### config.mk
export PLATFORM = ihp-sg13g2
export DESIGN_NAME = joybus_inj_trigger
export DESIGN_NICKNAME = d
export VERILOG_FILES = /design/src/rtl/joybus_pkg.sv /design/src/rtl/jb_sync_edge.sv /design/src/rtl/joybus_inj_trigger.sv
export SDC_FILE = /design/constraint.sdc
export NUM_CORES = 1
export LEC_CHECK = 0
export BUFFER_PORTS_ARGS = -buffer_cell sg13g2_buf_2
export CAP_MARGIN = 20
export CELL_PAD_IN_SITES_DETAIL_PLACEMENT = 1
export CELL_PAD_IN_SITES_GLOBAL_PLACEMENT = 1
export CORE_MARGIN = 24
export CORE_UTILIZATION = 45
export CTS_CLUSTER_SIZE = 4
export DETAILED_ROUTE_END_ITERATION = 16
export PLACE_DENSITY_LB_ADDON = 0.08
export REMOVE_ABC_BUFFERS = 1
export SLEW_MARGIN = 10
export SYNTH_ARGS = -nofsm -noshare
export SYNTH_HDL_FRONTEND = slang
export SYNTH_SLANG_ARGS = --single-unit
### constraint.sdc
create_clock -name clk -period 3.3 [get_ports clk]
set_clock_uncertainty 0.2 [all_clocks]
set_input_delay 0.66 -clock clk [delete_from_list [all_inputs] [get_ports clk]]
set_output_delay 0.66 -clock clk [all_outputs]
set_load 0.005 [all_outputs]
### src/rtl/joybus_pkg.sv
// Shared Joybus timing constants and decoder state types, used by both the
// injection trigger and the injection transmitter.
package joybus_pkg;

  localparam int CYCLES_PER_US = 50;
  localparam int ZERO_THRESH   = 2 * CYCLES_PER_US;
  localparam int TIMEOUT       = 4 * CYCLES_PER_US;

  typedef enum logic [1:0] {
    IDLE,
    LOW,
    HIGH,
    STUCK
  } jb_state_e;

  typedef enum logic [1:0] {
    CMD,
    STOP,
    RESP
  } jb_phase_e;

endpackage

### src/rtl/jb_sync_edge.sv
// Two-flop synchroniser for the raw Joybus line with single-cycle rise/fall
// pulses taken from the synchronised value and a one-cycle-delayed copy.
module jb_sync_edge (
  input  logic clk,
  input  logic rst,
  input  logic din,
  output logic sync_o,
  output logic rise_o,
  output logic fall_o
);

  logic meta_q, meta_d;
  logic sync_q, sync_d;
  logic prev_q, prev_d;

  always_comb begin
    meta_d = din;
    sync_d = meta_q;
    prev_d = sync_q;
  end

  // The idle Joybus line is high, so every stage resets to 1.
  always_ff @(posedge clk or posedge rst) begin
    if (rst) begin
      meta_q <= 1'b1;
      sync_q <= 1'b1;
      prev_q <= 1'b1;
    end else begin
      meta_q <= meta_d;
      sync_q <= sync_d;
      prev_q <= prev_d;
    end
  end

  assign sync_o = sync_q;
  assign rise_o = sync_q & ~prev_q;
  assign fall_o = ~sync_q & prev_q;

endmodule

### src/rtl/joybus_inj_trigger.sv
// Joybus frame decoder that counts response bits of a poll and starts the
// C-stick injection transmitter at the falling edge of the target byte.
module joybus_inj_trigger #(
  parameter int         CYCLES_PER_US = joybus_pkg::CYCLES_PER_US,
  parameter int         ZERO_THRESH   = 2 * CYCLES_PER_US,
  parameter int         TIMEOUT       = 4 * CYCLES_PER_US,
  parameter int         CMD_BITS      = 24,
  parameter logic [7:0] POLL_CMD      = 8'h40,
  parameter int         INJ_BIT       = 32
) (
  input  logic       clk,
  input  logic       rst,
  input  logic       JB_RX,
  input  logic       inj_tx_done,
  output logic       inj_tx_start,
  output logic       inj_active,
  output logic [7:0] cmd_byte,
  output logic       frame_done,
  output logic       rx_err
);

  import joybus_pkg::*;

  localparam int CW = $clog2(TIMEOUT + 1);

  logic rx_sync, rx_rise, rx_fall;

  jb_sync_edge u_sync (
    .clk    (clk),
    .rst    (rst),
    .din    (JB_RX),
    .sync_o (rx_sync),
    .rise_o (rx_rise),
    .fall_o (rx_fall)
  );

  jb_state_e     state_q, state_d;
  jb_phase_e     phase_q, phase_d;
  logic [CW-1:0] low_cnt_q, low_cnt_d;
  logic [CW-1:0] high_cnt_q, high_cnt_d;
  logic [5:0]    bit_cnt_q, bit_cnt_d;
  logic [7:0]    cmd_byte_q, cmd_byte_d;
  logic          dec_pend_q, dec_pend_d;
  logic          fired_q, fired_d;
  logic          inj_active_q, inj_active_d;
  logic          inj_start_q, inj_start_d;
  logic          frame_done_q, frame_done_d;
  logic          rx_err_q, rx_err_d;
  logic          dec_bit, frame_end, trigger;

  always_comb begin
    state_d      = state_q;
    phase_d      = phase_q;
    low_cnt_d    = low_cnt_q;
    high_cnt_d   = high_cnt_q;
    bit_cnt_d    = bit_cnt_q;
    cmd_byte_d   = cmd_byte_q;
    dec_pend_d   = 1'b0;
    fired_d      = fired_q;
    inj_active_d = inj_active_q;
    inj_start_d  = 1'b0;
    frame_done_d = 1'b0;
    rx_err_d     = 1'b0;
    frame_end    = 1'b0;
    trigger      = 1'b0;
    // low_cnt already includes the rise cycle, so exactly ZERO_THRESH reads as 0.
    dec_bit      = (low_cnt_q < CW'(ZERO_THRESH));

    if (dec_pend_q) begin
      unique case (phase_q)
        CMD: begin
          if (bit_cnt_q < 6'd8) cmd_byte_d = {cmd_byte_q[6:0], dec_bit};
          bit_cnt_d = bit_cnt_q + 6'd1;
          if (bit_cnt_q + 6'd1 == 6'(CMD_BITS)) phase_d = STOP;
        end
        STOP: begin
          phase_d   = RESP;
          bit_cnt_d = '0;
        end
        default: begin
          if (bit_cnt_q != 6'd63) bit_cnt_d = bit_cnt_q + 6'd1;
        end
      endcase
    end

    unique case (state_q)
      IDLE: begin
        if (rx_fall) begin
          state_d   = LOW;
          low_cnt_d = '0;
          phase_d   = CMD;
          bit_cnt_d = '0;
          fired_d   = 1'b0;
        end
      end
      LOW: begin
        if (low_cnt_q != CW'(TIMEOUT)) low_cnt_d = low_cnt_q + CW'(1);
        if (rx_rise) begin
          state_d    = HIGH;
          high_cnt_d = '0;
          dec_pend_d = 1'b1;
        end else if (low_cnt_q == CW'(TIMEOUT - 1)) begin
          rx_err_d = 1'b1;
          state_d  = STUCK;
        end
      end
      HIGH: begin
        if (high_cnt_q != CW'(TIMEOUT)) high_cnt_d = high_cnt_q + CW'(1);
        if (rx_fall) begin
          state_d   = LOW;
          low_cnt_d = '0;
          trigger   = (phase_q == RESP) && (bit_cnt_q == 6'(INJ_BIT)) &&
                      (cmd_byte_q == POLL_CMD) && !inj_active_q && !fired_q;
        end else if (high_cnt_q == CW'(TIMEOUT - 1)) begin
          frame_done_d = 1'b1;
          frame_end    = 1'b1;
          state_d      = IDLE;
        end
      end
      STUCK: begin
        if (rx_sync) state_d = IDLE;
      end
    endcase

    // A trigger needs inj_active low, so a done pulse while idle has nothing to clear.
    if (trigger) begin
      inj_start_d  = 1'b1;
      inj_active_d = 1'b1;
      fired_d      = 1'b1;
    end else if (inj_tx_done || frame_end) begin
      inj_active_d = 1'b0;
    end
    if (frame_end) fired_d = 1'b0;
  end

  always_ff @(posedge clk or posedge rst) begin
    if (rst) begin
      state_q      <= IDLE;
      phase_q      <= CMD;
      low_cnt_q    <= '0;
      high_cnt_q   <= '0;
      bit_cnt_q    <= '0;
      cmd_byte_q   <= 8'h00;
      dec_pend_q   <= 1'b0;
      fired_q      <= 1'b0;
      inj_active_q <= 1'b0;
      inj_start_q  <= 1'b0;
      frame_done_q <= 1'b0;
      rx_err_q     <= 1'b0;
    end else begin
      state_q      <= state_d;
      phase_q      <= phase_d;
      low_cnt_q    <= low_cnt_d;
      high_cnt_q   <= high_cnt_d;
      bit_cnt_q    <= bit_cnt_d;
      cmd_byte_q   <= cmd_byte_d;
      dec_pend_q   <= dec_pend_d;
      fired_q      <= fired_d;
      inj_active_q <= inj_active_d;
      inj_start_q  <= inj_start_d;
      frame_done_q <= frame_done_d;
      rx_err_q     <= rx_err_d;
    end
  end

  assign inj_tx_start = inj_start_q;
  assign inj_active   = inj_active_q;
  assign cmd_byte     = cmd_byte_q;
  assign frame_done   = frame_done_q;
  assign rx_err       = rx_err_q;

endmodule
# Word level (Yosys, flattened, before mapping)
# Index checks and enable logic that the tools add are counted.
# W data, S select, Z words.
[totals]
reg_bits = 43
in_bits = 4
out_inout_bits = 12
elab_cells = 105
[classes]
add_sub_neg = 3
n_lt_le_gt_ge = 2
eq_ne = 21
n_mux = 40
bitwise = 4
reduce_logical = 20
[op_table]
columns = ["operator", "n"]
rows = [
  ["$mux W8", 4],
  ["$pmux W8 S2", 2],
  ["$mux W6", 4],
  ["$mux W2", 10],
  ["$mux W1", 17],
  ["$add A8 B1 Y8 const B", 2],
  ["$eq A8 B8 Y1 const B", 2],
  ["$ne A8 B8 Y1 const B", 2],
  ["$pmux W6 S2", 1],
  ["$reduce_and A3 Y1", 3],
  ["$eq A8 B7 Y1 const B", 1],
  ["$lt A8 B7 Y1 const B", 1],
  ["$ne A2 B2 Y1 const B", 4],
  ["$pmux W2 S4", 1],
  ["$add A6 B1 Y6 const B", 1],
  ["$eq A2 B2 Y1 const B", 3],
  ["$eq A6 B5 Y1 const B", 1],
  ["$eq A6 B6 Y1 const B", 1],
  ["$lt A6 B4 Y1 const B", 1],
  ["$ne A3 B3 Y1 const B", 2],
  ["$ne A6 B6 Y1 const B", 1],
  ["$reduce_bool A2 Y1", 3],
  ["$reduce_bool A3 Y1", 2],
  ["$eq A2 B1 Y1 const B", 2],
  ["other kinds (11)", 19],
]

# Longest topological paths before layout
# Gate-level depths: netlist of the first run.
[logic_depth]
depth_word = 9
depth_mapped = 5
mapped_depth_nobuf = 4

# Modules after synthesis
# A second synthesis of the first run with hierarchy kept.
[unflattened]
cells_unflattened = 217
area_unflattened_um2 = 3784.8
[by_module_without_submodules]
columns = ["module", "n_inst", "cells_each", "area_each_um2", "seq_area_each_um2"]
rows = [
  ["joybus_inj_trigger", 1, 209, 3596.1, 1959.6],
  ["jb_sync_edge", 1, 8, 188.7, 147.0],
]

# Least setup slack after synthesis of the first run
# Ideal clock, no wire load.
[synth_path]
path_kind = "reg2reg"
startpoint = "register bit_cnt_q[3]"
endpoint = "register cmd_byte_q[1] (netlist: cmd_byte[1])"
setup_ps = 122
arrival_ps = 829
required_time_ps = 2978
slack_ps = 2149
path_stages_with_launch = 4
n_path_buf = 0
synth_period_minus_slack_ps = 1151
cell_sequence = "dfrbpq_1 or3_1 nor3_2 mux2_1"
[synth_between]
elab_chain_cells = 2
[synth_rtl]
columns = ["item", "line_no", "source"]
rows = [
  ["start, declared", "joybus_inj_trigger.sv:41", "logic [5:0] bit_cnt_q, bit_cnt_d;"],
  ["start signal, assigned", "joybus_inj_trigger.sv:155", "bit_cnt_q <= bit_cnt_d;"],
  ["$lt A6 B4 Y1", "joybus_inj_trigger.sv:72", "if (bit_cnt_q < 6'd8) cmd_byte_d = {cmd_byte_q[6:0], dec_bit};"],
  ["$reduce_and A3 Y1 (no source line)", "n/a", ""],
  ["end signal, assigned", "joybus_inj_trigger.sv:156", "cmd_byte_q <= cmd_byte_d;"],
  ["end, declared", "joybus_inj_trigger.sv:42", "logic [7:0] cmd_byte_q, cmd_byte_d;"],
]
# No other way between the ends.
# A chain may end at the register's enable or synchronous reset.

==> out/results.txt, run 1 <==
post-synthesis average cell area = 18.19 um2
Vias/cell = 6.460
H-tree levels = 3
Reg2Reg Setup Slack = 2.00 ns
via count = 1602
fraction of layout cells with a size suffix above 1 = 12.10%
ANT cells = 0
Placer Congestion = 0.5063
Starting Density = 47.89%
ys flop type = dfrbpq_1
post-route ant nets = 0
vias in the first global route = 1736
post-route minimum period = 1.612 ns
HP Class = reg -> reg
die area = 0.01970 mm2
CP startpoint kind = input pin
clk root buf = buf_4
Routed wire per std cell = 25.67 um
setup tns final = 0 ns
clock network fraction of design power = 16.9%
Setup crit end = bit_cnt_q[5]
Hold-fix buffers, CTS = 0
CP top delay family = buffers and inverters
DR iter-0 viols = 98
Slew Viols, Final = 0
Seq pwr share = 69.2%
CTS sink count = 43
Die Width = 140.3 um
Worst-Skew Late Latency = 0.23 ns
Synth top cells by count = dfrbpq_1, nand2_1, a21oi_1, nor2_1, o21ai_1
Ports = 16
Yosys reg bits = 43
Final period util = 48.84%
dpl cells = 234
GRT overflow = 0
DRC = 0
Switching Share = 20.87%
Synth area leaders = dfrbpq_1, mux2_1, a21oi_1
status = finished, final reports clean
f_max = 620.5 MHz
Setup CP Type = in -> async
post-synthesis cell type count = 32
CTS Buf Count = 9
Max Cap Violations = 0
PD cells = 318.9 mW/mm2
max-fanout violation count = 0
Final Hold Viols = 0
Core ar. = 0.008012 mm2
CP Max Fanout = 8
reg-to-reg endpoint = bit_cnt_q[2]
area leader, netlist = dfrbpq_1
area grow syn2layout = 8.322%
Syn Inst Count = 211
Cell Area, Synth = 0.003837 mm2
worst setup path start = rst
Reg clk slew, reported paths = 0.05 ns
R2R cell count = 4
CP Depth = 5
most common cell in the synthesized netlist = dfrbpq_1
Post-CTS Setup Bufs = 0
Leak = 236.0 nW
largest net degree at the start of global routing = 9
Finished Layout Cells = 248
WL Metal2 = 3.602 mm
final setup fails = 0
RSZ-0062 raised after global routing = no
worst-case clock buffer depth = 2
worst-path cell chain = buf_2, inv_1, buf_1, buf_1, buf_1
Routed WL = 6.367 mm
PortBufs = 15
Place WS = 1.436 ns
# Taps = 0
register area share after synthesis = 54.89%
DIE HEIGHT = 140.3 um
post-synth top area share = 54.89%
Finished Core Util = 51.88%
Syn. warnings = 1
Buf/Inv on CP = 5
# rows = 23
gr usage total = 4.843%
initial antenna violation count = 0
DR WL Metal3 = 2.696 mm
DR pass1 iterations = 4
Largest stage delay, worst path = 0.24 ns
CTS tree = built
Final #Nets = 249
PostCTS Resize Cnt = 0
P_sw = 0.2767 mW
Worst EP arrival = 1.46 ns
Worst setup EP type = asynchronous set/reset pin
global-route wire length before repair = 10.86 mm
final worst slack = 1.688 ns
CP most frequent cell = buf_1
Worst VDD drop = 2.599 mV
DP HPWL = 4.795 mm
relative slew slack = 88.03%
overall power = 1.325 mW
worst-margin pin slew = 0.3001 ns
required time worst endpoint = 3.15 ns
Metal4 WL = 68 um
Logic pwr share = 13.9%
reg2reg start = bit_cnt_q[0]
Cell Int Power = 1.049 mW
Worst path slowest cell = buf_1
power groups by stage:
| stage | Combinational [mW] | Clock [mW] | Sequential [mW] |
|---|---|---|---|
| 6_report | 0.185 | 0.224 | 0.917 |
| 3_3_place_gp | 0.185 | 0 | 0.920 |
| 2_1_floorplan | 0.118 | 0 | 0.908 |
| 5_1_grt | 0.212 | 0.252 | 0.931 |
| 4_1_cts | 0.190 | 0.230 | 0.917 |
| 3_5_place_dp | 0.188 | 0 | 0.926 |
per-stage QoR:
stage	hold WS (ns)	cell area, um2
6_report	0.001588	4157
5_1_grt	0.01606	4157
4_1_cts	0.005958	4157
3_5_place_dp	-0.01121	3999
3_3_place_gp	-0.01061	3999
2_1_floorplan	-0.01642	3769
how the worst min path moves through the flow:
stage,endpoint,depth (start not counted),startpoint
after detailed placement,u_sync.sync_o,0,u_sync.meta_q
after global placement,u_sync.sync_o,0,u_sync.meta_q
final,u_sync.sync_o,0,u_sync.meta_q
after CTS,u_sync.sync_o,0,u_sync.meta_q
after floorplan,u_sync.sync_o,0,u_sync.meta_q
after global routing,u_sync.sync_o,0,u_sync.meta_q
cells by family (layout without fill, tap and decap cells):
group	Yosys count	after routing	share of synthesized area, %
AOI/OAI and AO/OA	32	32	8.368
muxes	8	8	3.783
DFF	43	43	54.89
and+or+nand+nor	105	105	26.71
buffers and inverters	15	52	3.215
xor gates and xnor gates	8	8	3.026
per-layer routing:
metal	vias to the layer above	GRT usage (%)	part of all wire, %
Metal5	-	0	0
Metal4	0	0	1.1
Metal3	14	7.225	42
Metal2	745	12.79	57
Metal1	843	-	-
worst reg2reg max path, delay by kind of cell (launching register included):
family,cells,stage delay [ns]
and+or+nand+nor,3,0.57
AOI/OAI and AO/OA,1,0.14
DFF,1,0.25
sequential cells by signal (all words and copies together) (netlist names):
signal / count
high_cnt_q: 8
rx_err: 1
state_q: 2
u_sync.prev_q: 1
low_cnt_q: 8
bit_cnt_q: 6
u_sync.meta_q: 1
u_sync.sync_o: 1
inj_active: 1
dec_pend_q: 1
fired_q: 1
phase_q: 2
inj_tx_start: 1
frame_done: 1
cmd_byte: 8
cell usage in the layout, fill, tap and decap left out, types with 6 or more instances in the layout:
| cell type | instances |
|---|---|
| a21oi_1 | 12 |
| and2_1 | 8 |
| buf_1 | 13 |
| buf_2 | 15 |
| buf_4 | 9 |
| dfrbpq_1 | 43 |
| inv_1 | 15 |
| mux2_1 | 8 |
| nand2_1 | 13 |
| nand2b_1 | 11 |
| nand3_1 | 9 |
| nand3b_1 | 6 |
| nand4_1 | 6 |
| nor2_1 | 12 |
| nor2b_1 | 6 |
| nor3_1 | 8 |
| nor4_1 | 6 |
| o21ai_1 | 12 |
layout make-up:
type                       count  area (um2)
multi-input combinational    153        1608
clock inverter                 5       27.22
timing repair buffer          28       230.4
fill                         525        3856
sequential                    43        2107
clock buffer                   9       130.6
inverter                      10       54.43
Power figures use the tool's default switching activity.
==> run 2, diff against run 1 <==
==> constraint.sdc (replaced) <==
create_clock -name clk -period 1.5 [get_ports clk]
set_clock_uncertainty 0.2 [all_clocks]
set_input_delay 0.3 -clock clk [delete_from_list [all_inputs] [get_ports clk]]
set_output_delay 0.3 -clock clk [all_outputs]
set_load 0.005 [all_outputs]
==> run 2 against run 1 <==
- the flow now finishes with violations (hold timing)
- sequential power up 120%
- clock power up 120%
- critical path depth down 1
- utilization up 0.54 points
- sequential share of layout area down 0.53 points
- worst setup slack worse by 1.5 ns
- die area unchanged
- flip-flop and latch count unchanged
==> out/results.txt, run 2 (synthesis gave the netlist of run 1 again) <==
Max Cap Violations = 0 (unchanged)
Hold Slack = -0.0007627 ns (-0.002351 ns)
PostCTS Resize Cnt = 0 (unchanged)
CTS Buf Count = 9 (unchanged)
worst-margin pin slew = 0.3082 ns (+0.008093 ns)
Die Width = 140.3 um (unchanged)
Finished Core Util = 52.42% (+0.54 points)
fraction of layout cells with a size suffix above 1 = 13.20% (+1.1 points)
Routed wire per std cell = 25.36 um (-1.2%)
largest net degree at the start of global routing = 9 (unchanged)
DR pass1 iterations = 4 (unchanged)
hold_sp = u_sync.meta_q
PortBufs = 15 (unchanged)
# rows = 23 (unchanged)
DIE HEIGHT = 140.3 um (unchanged)
post-route ant nets = 0 (unchanged)
CTS tree = built
Worst EP arrival = 1.20 ns (-0.26 ns)
gr usage total = 4.710% (-0.13 points)
CP Max Fanout = 8 (unchanged)
Design Area, Final = 0.004200 mm2 (+1.0%)
Final period util = 86.07%
max-fanout violation count = 0 (unchanged)
WL Metal2 = 3.503 mm (-2.7%)
violated checks = hold timing
DP Area = 0.004026 mm2 (+0.68%)
via count = 1601 (-0.062%)
Finished Layout Cells = 250 (+0.81%)
worst-case clock buffer depth = 2 (unchanged)
reg2reg start = bit_cnt_q[3]
Reg clk slew, reported paths = 0.04 ns (about the same)
worst-path cell chain = or3_1, nor3_2, buf_1, mux2_1
Top Metal Used = Metal4
Worst path slowest cell = dfrbpq_1
relative slew slack = 87.71% (-0.32 points)
required time worst endpoint = 1.41 ns (-1.74 ns)
DR iter-0 viols = 103 (+5.1%)
Leak = 232.9 nW (-1.3%)
RSZ-0062 raised after global routing = no
initial antenna violation count = 0 (unchanged)
Placer Congestion = 0.5047 (-0.32%)
commonest non-fill, non-tap cell in the layout = dfrbpq_1
most frequent cells in the layout = dfrbpq_1, buf_2, inv_1
Slew Viols, Final = 0 (unchanged)
PD cells = 693.7 mW/mm2 (+120%)
CP startpoint kind = flip-flop
DRC = 0 (unchanged)
Worst-Skew Late Latency = 0.23 ns (about the same)
H-tree levels = 3 (unchanged)
status = complete, but fails checks
die area = 0.01970 mm2 (unchanged)
worst setup path start = bit_cnt_q[3]
ANT cells = 0 (unchanged)
Place WS = 0.2070 ns (-1.229 ns)
Final #Nets = 251 (+0.80%)
HP Class = reg -> reg
Largest stage delay, worst path = 0.22 ns (-0.02 ns)
global-route wire length before repair = 10.50 mm (-3.3%)
DP HPWL = 4.857 mm (+1.3%)
GRT overflow = 0 (unchanged)
Ports = 16 (unchanged)
# Taps = 0 (unchanged)
Vias/cell = 6.404 (-0.86%)
CTS sink count = 43 (unchanged)
Starting Density = 47.89% (unchanged)
Core ar. = 0.008012 mm2 (unchanged)
Setup CP Type = reg -> reg
Metal4 WL = 78 um (+15%)
area grow syn2layout = 9.456%
Routed WL = 6.341 mm (-0.41%)
overall power = 2.914 mW (+120%)
FILL cells = 534 (+1.7%)
dpl cells = 235 (+0.43%)
post-route minimum period = 1.291 ns
setup tns final = 0 ns (unchanged)
final worst slack = 0.2089 ns (-1.479 ns)
clk root buf = buf_4
f_max = 774.5 MHz
final setup fails = 0 (unchanged)
DR WL Metal3 = 2.759 mm (+2.3%)
Worst setup EP type = flip-flop
Final Hold Viols = 1 (+1)
Worst VDD drop = 4.178 mV (+61%)
vias in the first global route = 1633 (-5.9%)
[run 2: routing by layer]
layer   track usage (%)  vias to the layer above
Metal5                0                        -
Metal3            6.811                       20
Metal2            12.72                      734
Metal4                0                        0
Metal1                -                      847
[run 2: timing repair]
action                                 4_1_cts  5_1_grt
setup buffers                                0        0
endpoints found under the hold margin        1        0
hold buffers                                 1        0
[run 2: worst max-delay path, delay by kind of cell, from the launching register on]
kind | cells | cell delay, ns
buf+inv | 1 | 0.22
flops | 1 | 0.22
simple gates | 2 | 0.33
mux | 1 | 0.21
[run 2: final timing paths]
check                                endpoint  slack (ns)  cells after the start
worst max-delay path              cmd_byte[7]        0.21                      4
worst min-delay path            u_sync.sync_o     -0.0008                      0
worst max register to register    cmd_byte[7]        0.21                      4
worst min register to register  u_sync.sync_o     -0.0008                      0
max in group asynchronous             fired_q        0.60                      4
min in group asynchronous              rx_err        0.19                      2
[run 2: layout make-up]
| type | instances | area, um2 | area share, % |
|---|---|---|---|
| multi-input combinational | 153 | 1608 | 38.27 |
| clock buffer | 9 | 130.6 | 3.110 |
| inverter | 10 | 54.43 | 1.296 |
| clock inverter | 5 | 27.22 | 0.6479 |
| timing repair buffer | 30 | 274.0 | 6.523 |
| sequential | 43 | 2107 | 50.15 |
[run 2: report_power, final]
part | switching (mW) | internal, mW
Clock | 0.255 | 0.230
Combinational | 0.191 | 0.228
Sequential | 0.155 | 1.85
